This run uses the IHP SG13G2 PDK with a modified .lib file. The gates' delay, capacitance and power values were changed, so the results differ from those of the original IHP SG13G2. The other PDK files (.lef, .gds, wire RC) are unchanged.

$ cat src/rtl/display_scheduler.sv
// Round-robin arbiter that hands a 4-digit hex display to one of three requesters, with a minimum hold time.
// Optional owner preemption after MAX_HOLD cycles is enabled with `define DISP_SCHED_TIMEOUT_EN.
module display_scheduler #(
    parameter logic [31:0] HOLD_MIN = 32'd100000000,
    parameter logic [31:0] MAX_HOLD = 32'd500000000
) (
    input  logic        clk_100MHz,
    input  logic        rst,
    input  logic [2:0]  req,
    input  logic [15:0] value0,
    input  logic [15:0] value1,
    input  logic [15:0] value2,
    output logic [2:0]  grant,
    output logic [1:0]  owner,
    output logic [3:0]  digit3,
    output logic [3:0]  digit2,
    output logic [3:0]  digit1,
    output logic [3:0]  digit0
);

    typedef enum logic [1:0] {
        IDLE     = 2'd0,
        OWN_MIN  = 2'd1,
        OWN_FREE = 2'd2
    } state_t;

`ifdef DISP_SCHED_TIMEOUT_EN
    localparam bit TIMEOUT_EN = 1'b1;
`else
    localparam bit TIMEOUT_EN = 1'b0;
`endif

    state_t      state_q, state_d;
    logic [31:0] cnt_q, cnt_d;
    logic [1:0]  owner_q, owner_d;
    logic [1:0]  last_q, last_d;
    logic [2:0]  grant_q, grant_d;
    logic [15:0] disp_q, disp_d;

    logic [1:0]  pick;
    logic [2:0]  others;
    logic [15:0] owner_value;
    logic        owner_req;
    logic        timeout_hit;

    function automatic logic [1:0] rr_next(input logic [1:0] idx);
        rr_next = (idx == 2'd2) ? 2'd0 : idx + 2'd1;
    endfunction

    // First requester strictly after 'after' in the cyclic order 0,1,2; 3 if none.
    function automatic logic [1:0] rr_pick(input logic [2:0] r, input logic [1:0] after);
        logic [1:0] a, b, c;
        a = rr_next(after);
        b = rr_next(a);
        c = rr_next(b);
        if (r[a])
            rr_pick = a;
        else if (r[b])
            rr_pick = b;
        else if (r[c])
            rr_pick = c;
        else
            rr_pick = 2'd3;
    endfunction

    function automatic logic [2:0] onehot(input logic [1:0] idx);
        case (idx)
            2'd0:    onehot = 3'b001;
            2'd1:    onehot = 3'b010;
            2'd2:    onehot = 3'b100;
            default: onehot = 3'b000;
        endcase
    endfunction

    always_comb begin
        case (owner_q)
            2'd0:    owner_value = value0;
            2'd1:    owner_value = value1;
            2'd2:    owner_value = value2;
            default: owner_value = disp_q;
        endcase
    end

    assign owner_req   = |(req & grant_q);
    assign others      = req & ~grant_q;
    assign timeout_hit = TIMEOUT_EN && (cnt_q >= MAX_HOLD - 32'd1);

    always_comb begin
        state_d = state_q;
        cnt_d   = cnt_q;
        owner_d = owner_q;
        last_d  = last_q;
        grant_d = grant_q;
        disp_d  = disp_q;
        pick    = 2'd3;

        case (state_q)
            IDLE: begin
                pick = rr_pick(req, last_q);
            end
            OWN_MIN: begin
                cnt_d = cnt_q + 32'd1;
                if (cnt_q == HOLD_MIN - 32'd1)
                    state_d = OWN_FREE;
            end
            OWN_FREE: begin
                cnt_d = (cnt_q == 32'hFFFF_FFFF) ? cnt_q : cnt_q + 32'd1;
                if (!owner_req) begin
                    if (others != 3'b000) begin
                        pick = rr_pick(others, last_q);
                    end else begin
                        state_d = IDLE;
                        grant_d = 3'b000;
                        owner_d = 2'd3;
                    end
                end else if (timeout_hit && (others != 3'b000)) begin
                    pick = rr_pick(others, last_q);
                end
            end
            default: begin
                state_d = IDLE;
                grant_d = 3'b000;
                owner_d = 2'd3;
            end
        endcase

        if (pick != 2'd3) begin
            state_d = OWN_MIN;
            cnt_d   = 32'd0;
            owner_d = pick;
            last_d  = pick;
            grant_d = onehot(pick);
        end

        // Digits follow the owner's value one cycle late and freeze while idle.
        if (state_q != IDLE)
            disp_d = owner_value;
    end

    always_ff @(posedge clk_100MHz) begin
        if (rst) begin
            state_q <= IDLE;
            cnt_q   <= 32'd0;
            owner_q <= 2'd3;
            last_q  <= 2'd2;
            grant_q <= 3'b000;
            disp_q  <= 16'h0000;
        end else begin
            state_q <= state_d;
            cnt_q   <= cnt_d;
            owner_q <= owner_d;
            last_q  <= last_d;
            grant_q <= grant_d;
            disp_q  <= disp_d;
        end
    end

    assign grant  = grant_q;
    assign owner  = owner_q;
    assign digit3 = disp_q[15:12];
    assign digit2 = disp_q[11:8];
    assign digit1 = disp_q[7:4];
    assign digit0 = disp_q[3:0];

endmodule

$ cat config.mk
export PLATFORM = ihp-sg13g2
export DESIGN_NAME = display_scheduler
export DESIGN_NICKNAME = d
export VERILOG_FILES = /design/src/rtl/display_scheduler.sv
export SDC_FILE = /design/constraint.sdc
export NUM_CORES = 1
export LEC_CHECK = 0
export BUFFER_PORTS_ARGS = -buffer_cell sg13g2_buf_2
export CAP_MARGIN = 20
export CORE_MARGIN = 20
export CORE_UTILIZATION = 45
export DETAILED_ROUTE_END_ITERATION = 16
export LIB_FILES = /design/modified/sg13g2_stdcell_typ_1p20V_25C.lib
export PLACE_DENSITY_LB_ADDON = 0.2
export SLEW_MARGIN = 40
export SYNTH_ARGS = -nofsm -noshare
export SYNTH_HDL_FRONTEND = slang
export SYNTH_SLANG_ARGS = --single-unit
$ cat constraint.sdc
create_clock -name clk_100MHz -period 4.8 [get_ports clk_100MHz]
set_input_delay 0.96 -clock clk_100MHz [delete_from_list [all_inputs] [get_ports clk_100MHz]]
set_output_delay 0.96 -clock clk_100MHz [all_outputs]
set_load 0.005 [all_outputs]
$ cat ihp-sg13g2_excerpts/config.mk
# From ihp-sg13g2/config.mk (excerpt)
# A value set with ?= is a default, which the design's own settings replace.
export DONT_USE_CELLS += \
sg13g2_lgcp_1 \
sg13g2_sighold \
sg13g2_slgcp_1 \
sg13g2_dfrbp_2
export IO_PLACER_V ?= Metal2
export IO_PLACER_H ?= Metal3
export MIN_ROUTING_LAYER    ?= Metal2
export MAX_ROUTING_LAYER    ?= Metal5
$ cat ihp-sg13g2_excerpts/tech.lef
# From ihp-sg13g2/lef/sg13g2_tech.lef (excerpt)
LAYER Metal2
  TYPE ROUTING ;
  DIRECTION VERTICAL ;
  PITCH 0.48 ;
  WIDTH 0.20 ;
END Metal2
LAYER Metal3
  TYPE ROUTING ;
  DIRECTION HORIZONTAL ;
  PITCH 0.42 ;
  WIDTH 0.20 ;
END Metal3
LAYER Metal4
  TYPE ROUTING ;
  DIRECTION VERTICAL ;
  PITCH 0.48 ;
  WIDTH 0.20 ;
END Metal4
LAYER Metal5
  TYPE ROUTING ;
  DIRECTION HORIZONTAL ;
  PITCH 0.42 ;
  WIDTH 0.20 ;
END Metal5
# From ihp-sg13g2/lef/sg13g2_stdcell.lef (excerpt)
SITE CoreSite
  CLASS CORE ;
  SIZE 0.48 BY 3.78 ;
END CoreSite
$ cat ihp-sg13g2_excerpts/setRC.tcl
# From ihp-sg13g2/setRC.tcl (excerpt)
# kohm/um and pF/um, for estimates until the routed wires are extracted.
set_layer_rc -layer Metal2 -resistance 2.53519E-03 -capacitance 1.69121E-04
set_layer_rc -layer Metal3 -resistance 1.54329E-03 -capacitance 1.82832E-04
set_layer_rc -layer Metal4 -resistance 6.31424E-04 -capacitance 1.66454E-04
set_layer_rc -layer Metal5 -resistance 6.84051E-04 -capacitance 8.57431E-05
set_wire_rc -signal -resistance 2.07259E-03 -capacitance 1.73072E-04
set_wire_rc -clock -resistance 2.48603E-03 -capacitance 1.44812E-04
$ cat ihp-sg13g2_excerpts/modified/cells.lib
/* modified .lib: these are not the original PDK's values */
/* Excerpt of the modified library that the flow read. It holds, for a selection of cell families,
   the type with the most total area after synthesis (run 1). Some cells of the worst setup path
   after layout (run 1) are included. Delay tables are given for some arcs of that path, cut to the
   rows and columns near its slews and loads. Further tables are examples, with their first few
   index points only. Everything else is left out. */
/* /design/modified/sg13g2_stdcell_typ_1p20V_25C.lib (modified) */
library (sg13g2_stdcell_typ_1p20V_25C) {
  delay_model : table_lookup;
  capacitive_load_unit (1,pf);
  leakage_power_unit : "1pW";
  time_unit : "1ns";
  voltage_unit : "1V";
  input_threshold_pct_fall : 50;
  input_threshold_pct_rise : 50;
  nom_voltage : 1.2;
  output_threshold_pct_fall : 50;
  output_threshold_pct_rise : 50;
  slew_lower_threshold_pct_fall : 20;
  slew_lower_threshold_pct_rise : 20;
  slew_upper_threshold_pct_fall : 80;
  slew_upper_threshold_pct_rise : 80;
  power_lut_template (POWER_7x7ds1) {
    variable_1 : input_transition_time;
    variable_2 : total_output_net_capacitance;
  }
  lu_table_template (TIMING_DELAY_7x7ds1) {
    variable_1 : input_net_transition;
    variable_2 : total_output_net_capacitance;
  }
  power_lut_template (passive_POWER_7x1ds1) {
    variable_1 : input_transition_time;
  }
  cell (sg13g2_a221oi_1) {
    area : 14.5152;
    cell_leakage_power : 143.649;
    pin (Y) {
      direction : "output";
      function : "!((A1*A2)+(B1*B2)+C1)";
      timing () {
        related_pin : "A1";
        timing_sense : negative_unate;
        timing_type : combinational;
        cell_rise (TIMING_DELAY_7x7ds1) {
          index_1 ("0.0186, 0.0966, 0.174");
          index_2 ("0.001, 0.0234, 0.039");
          values ( \
            "0.0939752, 0.270468, 0.39153", \
            "0.118921, 0.297264, 0.418627", \
            "0.136234, 0.317463, 0.439084" \
          );
        }
      }
    }
    pin (A1) {
      direction : "input";
      capacitance : 0.00311488;
      rise_capacitance : 0.00308831;
      fall_capacitance : 0.00314144;
    }
    pin (A2) {
      direction : "input";
      capacitance : 0.00315259;
      rise_capacitance : 0.0032033;
      fall_capacitance : 0.0031019;
    }
    pin (B1) {
      direction : "input";
      capacitance : 0.00307076;
      rise_capacitance : 0.00306202;
      fall_capacitance : 0.00307949;
    }
    pin (B2) {
      direction : "input";
      capacitance : 0.00317162;
      rise_capacitance : 0.00323951;
      fall_capacitance : 0.00310374;
    }
    pin (C1) {
      direction : "input";
      capacitance : 0.0029987;
      rise_capacitance : 0.00308004;
      fall_capacitance : 0.00291735;
    }
  }
  cell (sg13g2_and3_1) {
    area : 12.7008;
    cell_leakage_power : 102.663;
    pin (X) {
      direction : "output";
      function : "(A*B*C)";
      timing () {
        related_pin : "A";
        timing_sense : positive_unate;
        timing_type : combinational;
        cell_rise (TIMING_DELAY_7x7ds1) {
          index_1 ("0.0966, 0.174, 0.3294, 0.6408");
          index_2 ("0.001, 0.0234, 0.039");
          values ( \
            "0.148474, 0.241338, 0.295324", \
            "0.176716, 0.271452, 0.325465", \
            "0.217714, 0.315276, 0.36939", \
            "0.275765, 0.382443, 0.436692" \
          );
        }
      }
    }
    pin (A) {
      direction : "input";
      capacitance : 0.00261179;
      rise_capacitance : 0.00260446;
      fall_capacitance : 0.00261911;
    }
    pin (B) {
      direction : "input";
      capacitance : 0.00258984;
      rise_capacitance : 0.00263323;
      fall_capacitance : 0.00254646;
    }
    pin (C) {
      direction : "input";
      capacitance : 0.00259815;
      rise_capacitance : 0.00265391;
      fall_capacitance : 0.0025424;
    }
  }
  cell (sg13g2_buf_1) {
    area : 7.2576;
    cell_leakage_power : 78.3251;
    pin (X) {
      direction : "output";
      function : "A";
      timing () {
        related_pin : "A";
        timing_sense : positive_unate;
        timing_type : combinational;
        cell_fall (TIMING_DELAY_7x7ds1) {
          index_1 ("0.0966, 0.174, 0.3294");
          index_2 ("0.039, 0.0648");
          values ( \
            "0.178856, 0.23687", \
            "0.200507, 0.258676", \
            "0.231848, 0.290081" \
          );
        }
      }
    }
    pin (A) {
      direction : "input";
      capacitance : 0.0026029;
      rise_capacitance : 0.00263664;
      fall_capacitance : 0.00256916;
    }
  }
  cell (sg13g2_buf_2) {
    area : 9.072;
    pin (X) {
      direction : "output";
      function : "A";
      timing () {
        related_pin : "A";
        timing_sense : positive_unate;
        timing_type : combinational;
        cell_rise (TIMING_DELAY_7x7ds1) {
          index_1 ("0.0186, 0.0966, 0.174");
          index_2 ("0.001, 0.0468");
          values ( \
            "0.056629, 0.127464", \
            "0.0944435, 0.16637", \
            "0.11891, 0.192333" \
          );
        }
      }
    }
    pin (A) {
      direction : "input";
      capacitance : 0.00301215;
      rise_capacitance : 0.00306245;
      fall_capacitance : 0.00296185;
    }
  }
  cell (sg13g2_dfrbpq_1) {
    area : 48.9888;
    cell_leakage_power : 433.939;
    pin (Q) {
      direction : "output";
      function : "IQ";
      timing () {
        related_pin : "CLK";
        timing_sense : non_unate;
        timing_type : rising_edge;
        cell_rise (TIMING_DELAY_7x7ds1) {
          index_1 ("0.0186, 0.0966, 0.174");
          index_2 ("0.001, 0.0234");
          values ( \
            "0.168817, 0.23928", \
            "0.209394, 0.280478", \
            "0.237116, 0.30807" \
          );
        }
      }
    }
    pin (CLK) {
      direction : "input";
      capacitance : 0.00279738;
      rise_capacitance : 0.00299904;
      fall_capacitance : 0.0025621;
      internal_power () {
        rise_power (passive_POWER_7x1ds1) {
          index_1 ("0.0186, 0.0966");
          values ( \
            "0.0112677, 0.0108737" \
          );
        }
      }
    }
    pin (D) {
      direction : "input";
      capacitance : 0.00143382;
      rise_capacitance : 0.00142363;
      fall_capacitance : 0.00144402;
    }
    pin (RESET_B) {
      direction : "input";
      capacitance : 0.00513753;
      rise_capacitance : 0.00514756;
      fall_capacitance : 0.00512916;
    }
    ff (IQ,IQN) {
      clear : "RESET_B'";
      clocked_on : "CLK";
      next_state : "D";
    }
  }
  cell (sg13g2_inv_1) {
    area : 5.4432;
    cell_leakage_power : 46.6224;
    pin (Y) {
      direction : "output";
      function : "!(A)";
      timing () {
        related_pin : "A";
        timing_sense : negative_unate;
        timing_type : combinational;
        cell_rise (TIMING_DELAY_7x7ds1) {
          index_1 ("0.0186, 0.0966");
          index_2 ("0.001, 0.0234, 0.039");
          values ( \
            "0.0150122, 0.0619747, 0.09354", \
            "0.0290784, 0.0929867, 0.12581" \
          );
        }
      }
    }
    pin (A) {
      direction : "input";
      capacitance : 0.00338359;
      rise_capacitance : 0.00344466;
      fall_capacitance : 0.00332254;
    }
  }
  cell (sg13g2_mux2_1) {
    area : 18.144;
    cell_leakage_power : 261.119;
    pin (X) {
      direction : "output";
      function : "(!S*A0)+(S*A1)";
      timing () {
        related_pin : "A0";
        timing_sense : positive_unate;
        timing_type : combinational;
        cell_rise (TIMING_DELAY_7x7ds1) {
          index_1 ("0.0186, 0.0966, 0.174");
          index_2 ("0.001, 0.0234, 0.039");
          values ( \
            "0.105757, 0.200291, 0.259712", \
            "0.153296, 0.248276, 0.307826", \
            "0.185647, 0.281822, 0.341564" \
          );
        }
      }
      internal_power () {
        related_pin : "S";
        rise_power (POWER_7x7ds1) {
          index_1 ("0.0186, 0.0966");
          index_2 ("0.001, 0.0234");
          values ( \
            "0.00571837, 0.00595814", \
            "0.00566082, 0.00588844" \
          );
        }
      }
    }
    pin (A0) {
      direction : "input";
      capacitance : 0.00278055;
      rise_capacitance : 0.00282301;
      fall_capacitance : 0.00273808;
    }
    pin (A1) {
      direction : "input";
      capacitance : 0.00288461;
      rise_capacitance : 0.0029269;
      fall_capacitance : 0.00284232;
    }
    pin (S) {
      direction : "input";
      capacitance : 0.00505031;
      rise_capacitance : 0.00509659;
      fall_capacitance : 0.00500403;
    }
  }
  cell (sg13g2_nand3_1) {
    area : 9.072;
    cell_leakage_power : 61.9012;
    pin (Y) {
      direction : "output";
      function : "!(A*B*C)";
      timing () {
        related_pin : "C";
        timing_sense : negative_unate;
        timing_type : combinational;
        cell_fall (TIMING_DELAY_7x7ds1) {
          index_1 ("0.0966, 0.174");
          index_2 ("0.0234, 0.039");
          values ( \
            "0.183486, 0.260097", \
            "0.20515, 0.28277" \
          );
        }
      }
    }
    pin (A) {
      direction : "input";
      capacitance : 0.00325414;
      rise_capacitance : 0.00329479;
      fall_capacitance : 0.00321349;
    }
    pin (B) {
      direction : "input";
      capacitance : 0.00340072;
      rise_capacitance : 0.00351985;
      fall_capacitance : 0.0032816;
    }
    pin (C) {
      direction : "input";
      capacitance : 0.00336646;
      rise_capacitance : 0.00350328;
      fall_capacitance : 0.00322964;
    }
  }
  cell (sg13g2_nor2_1) {
    area : 7.2576;
    cell_leakage_power : 93.7036;
    pin (Y) {
      direction : "output";
      function : "!(A+B)";
      timing () {
        related_pin : "A";
        timing_sense : negative_unate;
        timing_type : combinational;
        cell_rise (TIMING_DELAY_7x7ds1) {
          index_1 ("0.0186, 0.0966, 0.174");
          index_2 ("0.001, 0.0234");
          values ( \
            "0.0566297, 0.233438", \
            "0.0885743, 0.275454", \
            "0.105932, 0.312115" \
          );
        }
      }
      timing () {
        related_pin : "B";
        timing_sense : negative_unate;
        timing_type : combinational;
        cell_rise (TIMING_DELAY_7x7ds1) {
          index_1 ("0.0186, 0.0966");
          index_2 ("0.001, 0.0234");
          values ( \
            "0.047849, 0.226643", \
            "0.0787297, 0.274304" \
          );
        }
      }
      internal_power () {
        related_pin : "B";
        rise_power (POWER_7x7ds1) {
          index_1 ("0.0186, 0.0966");
          index_2 ("0.001, 0.0234");
          values ( \
            "0.00145998, 0.00173305", \
            "0.00140546, 0.0015675" \
          );
        }
      }
    }
    pin (A) {
      direction : "input";
      capacitance : 0.00440899;
      rise_capacitance : 0.00436766;
      fall_capacitance : 0.00445031;
    }
    pin (B) {
      direction : "input";
      capacitance : 0.00423264;
      rise_capacitance : 0.00433952;
      fall_capacitance : 0.00412574;
    }
  }
  cell (sg13g2_o21ai_1) {
    area : 9.072;
    cell_leakage_power : 91.1808;
    pin (Y) {
      direction : "output";
      function : "!((A1+A2)*B1)";
      timing () {
        related_pin : "A1";
        timing_sense : negative_unate;
        timing_type : combinational;
        cell_rise (TIMING_DELAY_7x7ds1) {
          index_1 ("0.0186, 0.0966");
          index_2 ("0.001, 0.0234");
          values ( \
            "0.0935781, 0.313078", \
            "0.133488, 0.358445" \
          );
        }
      }
    }
    pin (A1) {
      direction : "input";
      capacitance : 0.00370871;
      rise_capacitance : 0.0038106;
      fall_capacitance : 0.00360681;
    }
    pin (A2) {
      direction : "input";
      capacitance : 0.00367466;
      rise_capacitance : 0.00388029;
      fall_capacitance : 0.00346903;
    }
    pin (B1) {
      direction : "input";
      capacitance : 0.00353059;
      rise_capacitance : 0.00362958;
      fall_capacitance : 0.0034316;
    }
  }
  cell (sg13g2_or4_1) {
    area : 14.5152;
    cell_leakage_power : 129.073;
    pin (X) {
      direction : "output";
      function : "(A+B+C+D)";
      timing () {
        related_pin : "A";
        timing_sense : positive_unate;
        timing_type : combinational;
        cell_rise (TIMING_DELAY_7x7ds1) {
          index_1 ("0.0186, 0.0966, 0.174");
          index_2 ("0.001, 0.0234");
          values ( \
            "0.0655235, 0.133075", \
            "0.107311, 0.174714", \
            "0.136187, 0.204788" \
          );
        }
      }
    }
    pin (A) {
      direction : "input";
      capacitance : 0.00274312;
      rise_capacitance : 0.00275708;
      fall_capacitance : 0.00272916;
    }
    pin (B) {
      direction : "input";
      capacitance : 0.00264698;
      rise_capacitance : 0.00268419;
      fall_capacitance : 0.00260978;
    }
    pin (C) {
      direction : "input";
      capacitance : 0.00261225;
      rise_capacitance : 0.00266629;
      fall_capacitance : 0.00255823;
    }
    pin (D) {
      direction : "input";
      capacitance : 0.00252523;
      rise_capacitance : 0.00263576;
      fall_capacitance : 0.00241469;
    }
  }
  cell (sg13g2_tiehi) {
    area : 7.2576;
    cell_leakage_power : 55.7435;
    pin (L_HI) {
      direction : "output";
      function : "1";
    }
  }
  cell (sg13g2_xor2_1) {
    area : 14.5152;
    cell_leakage_power : 164.487;
    pin (X) {
      direction : "output";
      function : "(A^B)";
      timing () {
        related_pin : "A";
        timing_sense : non_unate;
        timing_type : combinational;
        cell_rise (TIMING_DELAY_7x7ds1) {
          index_1 ("0.0186, 0.0966, 0.174");
          index_2 ("0.001, 0.0234");
          values ( \
            "0.0428701, 0.139187", \
            "0.0637579, 0.16335", \
            "0.0765405, 0.18369" \
          );
        }
      }
    }
    pin (A) {
      direction : "input";
      capacitance : 0.00637725;
      rise_capacitance : 0.00645315;
      fall_capacitance : 0.00630134;
    }
    pin (B) {
      direction : "input";
      capacitance : 0.00570053;
      rise_capacitance : 0.00579061;
      fall_capacitance : 0.00561044;
    }
  }
}
(results with the modified .lib)
Yosys cells after proc, flatten, opt, wreduce, memory -nomap -nowiden
Index checks and enable logic that the tools add are counted.
Cells by class
  add/sub/neg operators: 4
  $lt $le $gt $ge: 3
  eq/ne operators: 21
  multiplexer cells: 41
  bitwise operators: 4
  reduce and logical (&&, ||, !) cells: 15
Operators with widths (number)
  32-bit one-hot mux with 2 select lines: 1
  16-bit one-hot mux with 3 select lines: 1
  2-bit 2-to-1 mux: 17
  32-bit by 1-bit adder with 32-bit output, second input constant: 1
  32-bit by 27-bit == test with 1-bit output, second input constant: 1
  32-bit == test, second input constant: 1
  32-bit 2-to-1 mux: 1
  1-bit binary-select mux with 2-bit select: 6
  2-bit == test, second input constant: 6
  2-bit != test, second input constant: 6
  2-bit by 3-bit less-than comparator with 1-bit output, second input constant: 3
  3-bit 2-to-1 mux: 3
  3-bit != test, second input constant: 3
  3-bit one-hot mux with 3 select lines: 1
  2-bit one-hot mux with 2 select lines: 2
  4-bit AND reduction: 2
  1-bit 2-to-1 mux: 7
  2-bit by 1-bit adder with 2-bit output, second input constant: 3
  3-bit bitwise AND: 2
  2-bit by 1-bit == test with 1-bit output, second input constant: 3
  2-bit zero test: 3
  2-bit one-hot mux with 3 select lines: 1
  3-bit one-hot mux with 2 select lines: 1
  3-bit nonzero test: 2
  8 further kinds: 11
Word-level totals
  register bits: 57
  output and inout bits: 21

Depth between registers and ports, before layout
Gate-level depths: netlist (run 1).
  word-level depth: 17
  mapped depth: 9

Worst setup path after synthesis (run 1)
Ideal clock, no wire load.
  path type: input to register
  start: in req[1]
  end: reg state_q[1]
  arrival: 1.935 ns
  data required time: 4.662 ns
  path slack: 2.727 ns
  stages: 8
  path buffers: 2
  path through: nor2b_1 -> and3_1 -> nor3_1 -> nor2_1 -> nand3_1 -> buf_1 -> buf_2 -> nor2_1
On the way
  word-level cells in the longest chain between the ends: 11
  elaborated cells between the ends (all ways): 30
  those cells by class: eq/ne: 3; mux: 21; bitwise: 2; reduce/logical: 4
Ends and longest elaborated chain
  start, declared: line 9  | input logic [2:0] req,
  3-bit bitwise AND: line 85  | assign others = req & ~grant_q;
  1-bit binary-select mux with 2-bit select
  1-bit 2-to-1 mux
  2-bit 2-to-1 mux: line 60  | else if (r[c])
  2-bit 2-to-1 mux: line 58  | else if (r[b])
  2-bit 2-to-1 mux: line 56  | if (r[a])
  2-bit 2-to-1 mux: line 109  | if (others != 3'b000) begin
  2-bit 2-to-1 mux: line 108  | if (!owner_req) begin
  2-bit one-hot mux with 2 select lines: line 97  | case (state_q)
  2-bit != test: line 127  | if (pick != 2'd3) begin
  2-bit OR reduction (no source line)
  end signal, assigned: line 149  | state_q <= state_d;
  end, declared: line 33  | state_t state_q, state_d;
Parallel ways exist; a longest one is shown, timed or not. The select of a mux whose other input is x is not followed.
A chain may end at the register's enable or synchronous reset.

Final worst setup path (run 1)
  start: in req[1]
  end: reg cnt_q[25]
On the way
  word-level cells in the longest chain between the ends: 11
  elaborated cells between the ends (all ways): 27
  those cells by class: eq/ne: 1; mux: 21; bitwise: 2; reduce/logical: 3
Ends and longest elaborated chain
  3-bit bitwise AND: line 85
  1-bit binary-select mux with 2-bit select
  1-bit 2-to-1 mux
  2-bit 2-to-1 mux: line 60
  2-bit 2-to-1 mux: line 58
  2-bit 2-to-1 mux: line 56
  2-bit 2-to-1 mux: line 109
  2-bit 2-to-1 mux: line 108
  2-bit one-hot mux with 2 select lines (*): line 97
  2-bit != test (*): line 127
  2-bit OR reduction (no source line) (*)
  end signal, assigned: line 150  | cnt_q <= cnt_d;
  end, declared: line 34  | logic [31:0] cnt_q, cnt_d;
Every way passes the cells marked *; elsewhere a longest branch is shown, timed or not. The select of a mux whose other input is x is not followed.

Use of the excerpt's cells after synthesis (run 1)
Cells by type
  dfrbpq_1: number 57, area 2792.4 sq um
  nor2_1: number 43, area 312.1 sq um
  mux2_1: number 16, area 290.3 sq um
  a221oi_1: number 18, area 261.3 sq um
  xor2_1: number 17, area 246.8 sq um
  nand3_1: number 25, area 226.8 sq um
  o21ai_1: number 24, area 217.7 sq um
  inv_1: number 29, area 157.9 sq um
  buf_1: number 16, area 116.1 sq um
  and3_1: number 5, area 63.5 sq um
  buf_2: number 7, area 63.5 sq um
  or4_1: number 2, area 29.0 sq um
  tiehi: number 1, area 7.3 sq um
  types not in the excerpt (16): number 131, area 1331.6 sq um
  total: number 391, area 6116.2 sq um

Cell delays on the worst setup path of the routed design (run 1)
With extracted wires. A load is pins plus wire; the timer also models wire resistance, so a delay can differ from the table's value at that load.
Launch
  path type: input to register
  input arrival: 0.9600 ns
Arc by arc
  buf_2: arc A to X, edge in and out rise to rise, input wire delay 0.0000 ns, slew at the input 0.0001 ns, fanout 5, load 0.0239 pF, arc delay 0.0828 ns, output arrival 1.0428 ns
  nor2b_1: arc B_N to Y, edge in and out rise to rise, input wire delay 0.0001 ns, slew at the input 0.0582 ns, fanout 3, load 0.0134 pF, arc delay 0.2184 ns, output arrival 1.2613 ns
  and3_1: arc A to X, edge in and out rise to rise, input wire delay 0.0001 ns, slew at the input 0.1820 ns, fanout 1, load 0.0058 pF, arc delay 0.1993 ns, output arrival 1.4608 ns
  nor3_1: arc C to Y, edge in and out rise to fall, input wire delay 0.0000 ns, slew at the input 0.0557 ns, fanout 2, load 0.0087 pF, arc delay 0.0752 ns, output arrival 1.5360 ns
  nor2_1: arc B to Y, edge in and out fall to rise, input wire delay 0.0001 ns, slew at the input 0.0716 ns, fanout 3, load 0.0129 pF, arc delay 0.1702 ns, output arrival 1.7063 ns
  nand3_1: arc C to Y, edge in and out rise to fall, input wire delay 0.0001 ns, slew at the input 0.1709 ns, fanout 7, load 0.0384 pF, arc delay 0.2787 ns, output arrival 1.9851 ns
  buf_1: arc A to X, edge in and out fall to fall, input wire delay 0.0006 ns, slew at the input 0.2830 ns, fanout 8, load 0.0413 pF, arc delay 0.2273 ns, output arrival 2.2130 ns
  buf_1: arc A to X, edge in and out fall to fall, input wire delay 0.0001 ns, slew at the input 0.1358 ns, fanout 7, load 0.0402 pF, arc delay 0.1920 ns, output arrival 2.4052 ns
  buf_1: arc A to X, edge in and out fall to fall, input wire delay 0.0004 ns, slew at the input 0.1314 ns, fanout 7, load 0.0404 pF, arc delay 0.1912 ns, output arrival 2.5968 ns
  nor2_1: arc A to Y, edge in and out fall to rise, input wire delay 0.0001 ns, slew at the input 0.1317 ns, fanout 1, load 0.0048 pF, arc delay 0.1296 ns, output arrival 2.7265 ns
End of the path
  arrival: 2.7266 ns
  data required time: 5.0100 ns
  path slack: 2.2834 ns

(results with the modified .lib)
==> results by group, run 1 <==
Power
  – Clk network pwr share: 30.1%
  – NetSw: 0.235 mW
  – Pwr/cell area: 152 nW/µm²
  – Switching share of power: 20.4%
  – Peak VDD IR: 0.00149 V
  – Sequential share of power: 60.3%
  – Internal: 0.917 mW
  – Lkg Pwr: 360 nW
  – Gate power share: 9.7%

Synthesis
  – Post-synthesis cell area: 6120 µm²
  – Syn avg cell area: 15.6 µm²
  – Synth Flop Type: dfrbpq_1
  – Seq/Total Area, Yosys: 45.7%
  – Yosys warns: 1
  – Yosys reg bits: 57
  – Cells after synthesis: 391
  – Yosys cell types: 29

Setup path
  – R2r setup slk: 2.56 ns
  – Slowest stage delay, CP: 0.28 ns
  – Crit. End Element: register
  – Worst setup path class: in -> reg
  – Critical-path maximum fanout: 8
  – Delay-heaviest family, CP: simple AND/OR/NAND/NOR gates
  – Worst path most repeated cell: buf_1
  – CP Depth: 10
  – Startpoint Class: input port
  – Data required time at the worst endpoint: 5.01 ns
  – CP max stage cell: nand3_1
  – Reg2reg path depth: 10
  – Worst path bufs/invs: 4
  – CP cell instances: buf_2 -> nor2b_1 -> and3_1 -> nor3_1 -> nor2_1 -> nand3_1 -> buf_1 -> buf_1 -> buf_1 -> nor2_1
  – CP arrival: 2.73 ns

Clocking
  – # hold bufs at CTS: 0
  – Clock Latency Late Sink: 0.36 ns
  – CTS root buf: buf_4
  – Clock sink count: 57
  – CTS tree: built
  – CTS Buf Count: 17
  – Clock tree buffer depth: 2
  – Htree depth: 4
  – Clock transition at path regs: 0.03 ns
  – Cells resized by post-CTS repair: 0
  – # Post-CTS Setup Buffers: 0

Timing
  – Slew HR: 78.2%
  – Worst slew pin tran: 0.547 ns
  – Setup tns final: 0 ns
  – Fin Hold WS: 0.306 ns
  – Max-fanout violation count: 1
  – Max Freq: 397 MHz
  – Fin. Hold Viols: 0
  – Slew Limit Fails: 0
  – RSZ-0062 raised after global routing: no
  – Skew final: 0.00516 ns
  – Final setup vio count: 0
  – Minimum clock period: 2.52 ns
  – Final Cycle Share: 52.4%

Floorplan
  – Starting Density: 46.4%
  – # IOs: 74
  – Die extent in x: 157 µm
  – Tap cells: 0
  – CORE AREA: 13200 µm²
  – Row count: 30
  – Die ar.: 24500 µm²
  – Die H: 157 µm

GRT
  – Total global-route track usage: 6.65%
  – Total gr overflow: 0
  – Initial antenna violation count: 0
  – Pin count of the biggest net entering global routing: 17
  – Vias in the first global route: 3112
  – First-pass GRT wire length: 18600 µm

Cells and area
  – Layout net count: 589
  – Most frequent cells in the layout: 80 x buf_2, 57 x dfrbpq_1, 57 x tiehi
  – Share of layout cells above drive strength 1: 18.5%
  – Ant diodes: 0
  – Design Area, Final: 7610 µm²
  – Most common cell after layout, fill and taps aside: buf_2
  – Fill count: 704
  – Synth-to-layout area growth: 24.4%

Detailed routing
  – Vias per inst: 5.63
  – Routed len/inst: 21.9 µm
  – Drt total wl: 11800 µm
  – First-pass DRT Iterations: 4
  – WL Metal3: 5430 µm
  – Routed Antenna Nets: 0
  – Wire length on Metal4: 189 µm
  – DRC Markers: 0
  – Initial DRC count: 131
  – DR vias: 3048
  – Metal2 Wirelength: 6210 µm

Place
  – PortBufs: 73
  – RD Place Congestion: 0.460
  – Hpwl dp: 9340 µm
  – DP Area: 7150 µm²

Status
  – Status: complete, but fails checks
  – Failing checks: max-fanout violations

Flow run
  – Max Cap Viol: 0

Worst hold path
  – Path category of the worst min-delay check: reg -> reg
  – Hold Path Stages: 2
[worst reg2reg max path, stage by stage, from the launching register on]
cell and delay, ns:
dfrbpq_1 0.21, buf_1 0.16, nor2b_1 0.28, nand3_1 0.15
nor3_1 0.24, nor2_1 0.15, nand3_1 0.15, buf_1 0.22
buf_1 0.22, buf_1 0.22, nor2_1 0.11
[final timing paths]
| check | startpoint | endpoint |
|---|---|---|
| max | req[1] | cnt_q[25] |
| min | disp_q[0] | disp_q[0] |
| max reg2reg | state_q[0] | cnt_q[25] |
| min reg2reg | disp_q[0] | disp_q[0] |
[power groups by stage]
| stage | Sequential [mW] | Clock (mW) | Combinational [mW] |
|---|---|---|---|
| after global placement | 0.700 | 0 | 0.109 |
| after detailed placement | 0.701 | 0 | 0.111 |
| after CTS | 0.694 | 0.354 | 0.112 |
| after floorplan | 0.697 | 0 | 0.0721 |
| after global routing | 0.696 | 0.375 | 0.126 |
| final | 0.695 | 0.346 | 0.112 |
[sequential cells by signal, summed over array words and instances, names as in the netlist]
name	cells
cnt_q	32
disp_q	16
grant	3
last_q	2
owner	2
state_q	2
[synthesized netlist by cell type, types with 2 or more instances]
cell	number	share of area (%)
dfrbpq_1	57	46
nor2_1	43	5.1
nor2b_1	12	1.8
and3_1	5	1.0
buf_2	7	1.0
a22oi_1	5	0.89
mux2_1	16	4.7
or4_1	2	0.47
or2_1	3	0.44
xnor2_1	8	1.9
a21o_1	6	1.2
nand4_1	15	2.7
nand2b_1	24	3.6
inv_1	29	2.6
xor2_1	17	4.0
and4_1	4	0.95
buf_1	16	1.9
and2_1	5	0.74
nor4_1	8	1.4
nand2_1	14	1.7
nor3_2	2	0.53
nand3_1	25	3.7
o21ai_1	24	3.6
nor3_1	8	1.2
a21oi_1	15	2.2
a221oi_1	18	4.3
[kinds of logic (layout without fill, tap and decap cells)]
logic type / Yosys count / in the layout / share of synthesized area, %
other cells: 1 / 57 / 0.119
xor+xnor: 25 / 25 / 5.93
simple gates: 172 / 172 / 25.8
compound gates: 68 / 68 / 12.2
flops: 57 / 57 / 45.7
mux: 16 / 16 / 4.75
buf+inv: 52 / 146 / 5.52
[per-stage QoR]
step,setup WS (ns),total power [mW],utilization [%],std cells
3_3_place_gp,2.05,0.810,54.3,517
4_1_cts,2.30,1.16,57.7,541
3_5_place_dp,1.94,0.813,54.3,517
2_1_floorplan,2.73,0.770,-,447
5_1_grt,2.15,1.20,57.7,541
6_report,2.28,1.15,57.7,541
[per-layer routing]
metal   up-vias  part of all wire [%]  global-route usage (%)
Metal1     1651                     -                       -
Metal2     1357                    53                    16.2
Metal3       40                    46                    10.9
Metal4        0                   1.6                       0
Metal5        -                     0                       0
[area by class of cell]
type / count / area, µm² / area share (%)
multi-input combinational: 281 / 2980 / 39.2
sequential: 57 / 2790 / 36.7
timing repair buffer: 93 / 807 / 10.6
clock buffer: 24 / 455 / 5.99
tie: 57 / 414 / 5.44
inverter: 29 / 158 / 2.08
No activity file was read; power rests on OpenSTA's default activity.
==> inputs of run 2 (changes only) <==
ABC_AREA = 1   (was not set)
clock period = 2.4 ns   (was 4.8 ns; I/O delays follow)
(results with the modified .lib)
==> run 2 against run 1 <==
The flow still finishes with violations (max-fanout violations). Core utilization rose by 0.21 points. Clock power rose by 97%. Power rose by 140%. Cell count rose by 28%. Worst setup slack got worse by 2.0 ns. Clock-buffer cell count did not move. Clock skew rose by 0.0070 ns. Critical path type is now reg -> reg. Critical endpoint is now cnt_q[4]. Largest cell class unchanged.
==> results by group, run 2 <==
Detailed routing
  – Initial DRC count: 196
  – Routed len/inst: 18.6 µm
  – DR vias: 3553
  – Vias per inst: 5.11
  – Routed Antenna Nets: 0
  – First-pass DRT Iterations: 4
  – DRC Markers: 0
  – Drt total wl: 12900 µm

Timing
  – Slew Limit Fails: 0
  – Worst slew pin tran: 0.511 ns
  – Skew final: 0.0122 ns
  – Minimum clock period: 2.14 ns
  – Slew HR: 79.6%
  – Max-fanout violation count: 1
  – Setup tns final: 0 ns
  – Max Freq: 468 MHz
  – Fin. Hold Viols: 0
  – Final setup vio count: 0
  – Final Cycle Share: 89.0%

GRT
  – Total global-route track usage: 6.97%
  – Initial antenna violation count: 0
  – First-pass GRT wire length: 21000 µm
  – Total gr overflow: 0
  – Pin count of the biggest net entering global routing: 17
  – Vias in the first global route: 3664

Floorplan
  – Row count: 31
  – Starting Density: 46.7%
  – Tap cells: 0
  – CORE AREA: 14100 µm²
  – # IOs: 74
  – Die H: 161 µm
  – Die extent in x: 161 µm
  – Die ar.: 25900 µm²

Setup path
  – Crit. End Element: register
  – Slowest stage delay, CP: 0.24 ns
  – Data required time at the worst endpoint: 2.63 ns
  – CP arrival: 2.37 ns
  – Worst setup path class: reg -> reg
  – Worst path bufs/invs: 8
  – Critical-path maximum fanout: 8
  – CP max stage cell: dfrbpq_1
  – Startpoint Class: register
  – CP cell instances: nand3_1 -> inv_1 -> nand4_1 -> inv_1 -> nand4_1 -> inv_1 -> nand4_1 -> inv_2 -> nand4_1 -> inv_1 -> nand4_1 -> inv_1 -> nand4_1 -> nand2_2 -> nand2_2 -> buf_1 -> nand2_1 -> nand3_1 -> inv_1
  – R2R Path Start: cnt_q[0]
  – Crit path launch: cnt_q[0]
  – Delay-heaviest family, CP: simple AND/OR/NAND/NOR gates

Synthesis
  – Syn avg cell area: 12.5 µm²
  – Most frequent cells after synthesis: 125 x inv_1, 122 x nand2_1, 79 x nand3_1, 57 x dfrbpq_1, 31 x a21oi_1
  – Top-count cell post-synth: inv_1
  – Synth Flop Type: dfrbpq_1
  – Top-area cell type share of the netlist area: 42.4%
  – Dominant cells by area after synthesis: dfrbpq_1 42%, nand2_1 13%, nand3_1 11%
  – Yosys reg bits: 57
  – Cells after synthesis: 529
  – Yosys cell types: 20
  – Yosys warns: 1
  – Post-synthesis cell area: 6590 µm²
  – Synth area leader: dfrbpq_1
  – Seq/Total Area, Yosys: 42.4%

Worst hold path
  – Hold path start: value0[15]
  – Path category of the worst min-delay check: in -> reg

Place
  – PortBufs: 73
  – RD Place Congestion: 0.613
  – Placed Cells incl. Taps: 668
  – Hpwl dp: 10500 µm
  – DP Area: 7700 µm²

Cells and area
  – Design Area, Final: 8180 µm²
  – Most frequent cells in the layout: 125 x inv_1, 122 x nand2_1, 82 x buf_2
  – Most common cell after layout, fill and taps aside: inv_1
  – Number of flip-flops in the largest register: 32
  – Layout net count: 743
  – Final Core Density: 57.9%
  – Fill count: 815
  – Share of layout cells above drive strength 1: 14.7%
  – Most flop-heavy register: cnt_q
  – Synth-to-layout area growth: 24.1%
  – Post-Layout Cell Count: 695
  – Ant diodes: 0

Power
  – Pwr/cell area: 333 nW/µm²
  – Lkg Pwr: 369 nW
  – Total chip power: 2.73 mW
  – Peak VDD IR: 0.00520 V

Clocking
  – CTS root buf: buf_4
  – Cells resized by post-CTS repair: 0
  – Clock sink count: 57
  – Clock transition at path regs: 0.03 ns
  – CTS Buf Count: 17
  – Clock Latency Late Sink: 0.36 ns
  – Htree depth: 4
  – Clock tree buffer depth: 2
  – CTS tree: built

Status
  – Failing checks: max-fanout violations
  – Status: complete, but fails checks

Flow run
  – Max Cap Viol: 0
run 2: cell count changes after synthesis, sizes merged, moves of 14 or more:
| cell | previous run | this run |
|---|---|---|
| nor2 | 43 | 2 |
| xor2 | 17 | 0 |
| xnor2 | 8 | 22 |
| inv | 29 | 126 |
| nand3 | 25 | 79 |
| a21oi | 15 | 31 |
| mux2 | 16 | 0 |
| nand2 | 14 | 124 |
| nand2b | 24 | 7 |
| a221oi | 18 | 0 |
run 2: report_power, final:
group / switching [mW] / total [mW] / internal [mW]
Clock: 0.298 / 0.683 / 0.386
Combinational: 0.365 / 0.526 / 0.161
Sequential: 0.0529 / 1.52 / 1.47
Total: 0.716 / 2.73 / 2.01
run 2: logic make-up (layout without fill, tap and decap cells):
group / Yosys count / count (layout) / synth area share [%]
AND/OR/NAND/NOR: 229 / 229 / 28.8
buffers and inverters: 147 / 257 / 13.3
AO/OA/AOI/OAI: 73 / 73 / 10.7
flip-flops: 57 / 57 / 42.4
XOR/XNOR: 22 / 22 / 4.84
other: 1 / 57 / 0.110
run 2: worst register-to-register path: cells and delay by family, from the launching register on:
kind,cells,stage delay [ns]
flops,1,0.24
buf+inv,8,0.61
simple gates,11,1.18
run 2: path summary, 6_finish.rpt:
check / slack, ns / depth (start not counted) / end
setup / recovery: 0.26 / 19 / cnt_q[4]
hold / removal: 0.33 / 3 / disp_q[15]
setup reg to reg: 0.26 / 19 / cnt_q[4]
hold reg to reg: 0.34 / 2 / cnt_q[27]
run 2: stage by stage:
step           hold WS (ns)  setup slack, ns
6_report              0.331            0.263
5_1_grt               0.303         -0.00785
4_1_cts               0.316            0.191
3_5_place_dp          0.334            0.211
3_3_place_gp          0.319            0.298
2_1_floorplan         0.302            0.593
run 2: repair_timing:
action | in CTS | in global routing
hold buffers | 0 | 0
setup endpoints to repair | 0 | 28
setup buffers | 0 | 3
run 2: area by class of cell:
class | count | area (µm²) | area share (%)
tie cells | 57 | 414 | 5.06
flip-flops and latches | 57 | 2790 | 34.1
inverters | 126 | 688 | 8.41
clock buffers | 24 | 455 | 5.57
multi-input cells | 324 | 2920 | 35.7
repair buffers | 107 | 913 | 11.2
run 2: layer usage:
layer / wire [µm] / up-vias / track usage (%)
Metal4: 249 / 0 / 0.0701
Metal1: - / 1973 / -
Metal2: 6380 / 1521 / 16.0
Metal5: 0 / - / 0
Metal3: 6270 / 59 / 12.2
==> inputs of run 3 (changes only) <==
ABC_AREA = not set   (was 1)
(results with the modified .lib)
==> run 3 against run 2 <==
The flow still finishes with violations (max-fanout violations). Global-route usage shrank 0.20 points. First-iteration DRC count shrank 16%. Combinational power shrank 57%. Clock power grew 0.9%. Core utilization grew 0.14 points.
==> results by group, run 3 (same netlist as run 1, synthesis figures left out) <==
Status
  – Status: complete, but fails checks
  – Failing checks: max-fanout violations

Setup path
  – Worst path most repeated cell: nand4_1
  – R2R Path Start: cnt_q[6]
  – Data required time at the worst endpoint: 2.60 ns
  – R2r setup slk: 0.51 ns
  – CP cell instances: nand4_1 -> nor4_2 -> and4_1 -> nand4_1 -> nor2b_1 -> nor3_1
  – Critical-path maximum fanout: 6
  – CP arrival: 2.09 ns
  – Worst setup path class: reg -> reg
  – Slowest stage delay, CP: 0.45 ns
  – Crit path launch: cnt_q[6]
  – Reg2reg path depth: 6
  – CP max stage cell: nor4_2
  – Worst setup endpoint: cnt_q[27]
  – Crit. End Element: register
  – Startpoint Class: register
  – FF-to-FF End: cnt_q[27]

Timing
  – Final Cycle Share: 78.6%
  – Max Freq: 530 MHz
  – Setup tns final: 0 ns
  – Slew HR: 82.2%
  – Fin. Hold Viols: 0
  – Worst slew pin tran: 0.446 ns
  – Final setup vio count: 0
  – RSZ-0062 raised after global routing: no
  – Minimum clock period: 1.89 ns
  – Slew Limit Fails: 0
  – Max-fanout violation count: 1
  – Skew final: 0.00355 ns

Clocking
  – Clock transition at path regs: 0.03 ns
  – Clock Latency Late Sink: 0.35 ns
  – Cells resized by post-CTS repair: 0
  – Clock tree buffer depth: 2
  – # Post-CTS Setup Buffers: 0
  – CTS root buf: buf_4
  – CTS tree: built
  – Clock sink count: 57
  – Htree depth: 4
  – CTS Buf Count: 17
  – # hold bufs at CTS: 0

Cells and area
  – Share of layout cells above drive strength 1: 18.5%
  – Synth-to-layout area growth: 25.1%
  – Most frequent cells in the layout: 81 x buf_2, 57 x dfrbpq_1, 57 x tiehi
  – Layout net count: 595
  – Ant diodes: 0
  – Most common cell after layout, fill and taps aside: buf_2
  – Final Core Density: 58.1%
  – Number of flip-flops in the largest register: 32
  – Most flop-heavy register: cnt_q

Detailed routing
  – Initial DRC count: 165
  – Uppermost routed layer: Metal4
  – DRC Markers: 0
  – First-pass DRT Iterations: 4
  – Wire length on Metal4: 254 µm
  – Routed Antenna Nets: 0
  – Vias per inst: 5.64
  – Drt total wl: 12000 µm
  – WL Metal3: 5530 µm
  – Metal2 Wirelength: 6190 µm
  – DR vias: 3087
  – Routed len/inst: 21.9 µm

Floorplan
  – Die ar.: 24500 µm²
  – CORE AREA: 13200 µm²
  – Row count: 30
  – Starting Density: 46.4%
  – Die H: 157 µm
  – Tap cells: 0
  – # IOs: 74
  – Die extent in x: 157 µm

GRT
  – Vias in the first global route: 3121
  – Pin count of the biggest net entering global routing: 17
  – First-pass GRT wire length: 18800 µm
  – Initial antenna violation count: 0
  – Total gr overflow: 0
  – Total global-route track usage: 6.77%

Power
  – Gate power share: 9.8%
  – Switching share of power: 20.4%
  – Internal: 1.83 mW
  – Pwr/cell area: 301 nW/µm²
  – Peak VDD IR: 0.00414 V
  – Lkg Pwr: 351 nW
  – Total chip power: 2.30 mW
  – Clk network pwr share: 29.9%
  – Sequential share of power: 60.3%
  – NetSw: 0.469 mW

Flow run
  – Max Cap Viol: 0

Worst hold path
  – Hold path start: disp_q[14]
  – Path category of the worst min-delay check: reg -> reg

Place
  – Hpwl dp: 9460 µm
  – RD Place Congestion: 0.460
  – PortBufs: 73
==> run 3: through the flow <==
step	instance area, µm²	hold slack (ns)	setup slack (ns)	cells
6_report	7650	0.306	0.514	547
5_1_grt	7650	0.324	0.382	547
4_1_cts	7650	0.311	0.518	547
3_5_place_dp	7200	0.300	0.380	523
3_3_place_gp	7200	0.295	0.477	523
2_1_floorplan	6520	0.283	0.805	447
==> run 3: worst min-delay path by stage <==
stage	slack, ns	cells after the start	endpoint
detailed placement	0.30	2	disp_q[5]
CTS	0.31	2	disp_q[5]
finish	0.31	2	disp_q[14]
global route	0.32	2	disp_q[5]
floorplan	0.28	2	cnt_q[2]
global placement	0.30	2	disp_q[0]
==> run 3: area by class of cell <==
cell class | count | area [µm²]
timing repair buffer | 99 | 853
sequential | 57 | 2790
fill | 744 | 5520
tie | 57 | 414
multi-input combinational | 281 | 2980
inverter | 29 | 158
clock buffer | 24 | 455
==> run 3: power groups by stage <==
stage	registers [mW]	clock network, mW	logic, mW
finish	1.39	0.689	0.225
global route	1.39	0.750	0.253
CTS	1.39	0.705	0.225
detailed placement	1.40	0	0.223
global placement	1.40	0	0.219
floorplan	1.39	0	0.144
==> run 3: worst max-delay path: cells and delay by family, from the launching register on <==
family	cells	cell delay (ns)
DFF	1	0.26
and+or+nand+nor	6	1.49
==> run 3: per-layer routing <==
layer,vias up,track usage (%)
Metal1,1666,-
Metal2,1372,16.9
Metal3,49,10.9
Metal4,0,0
Metal5,-,0
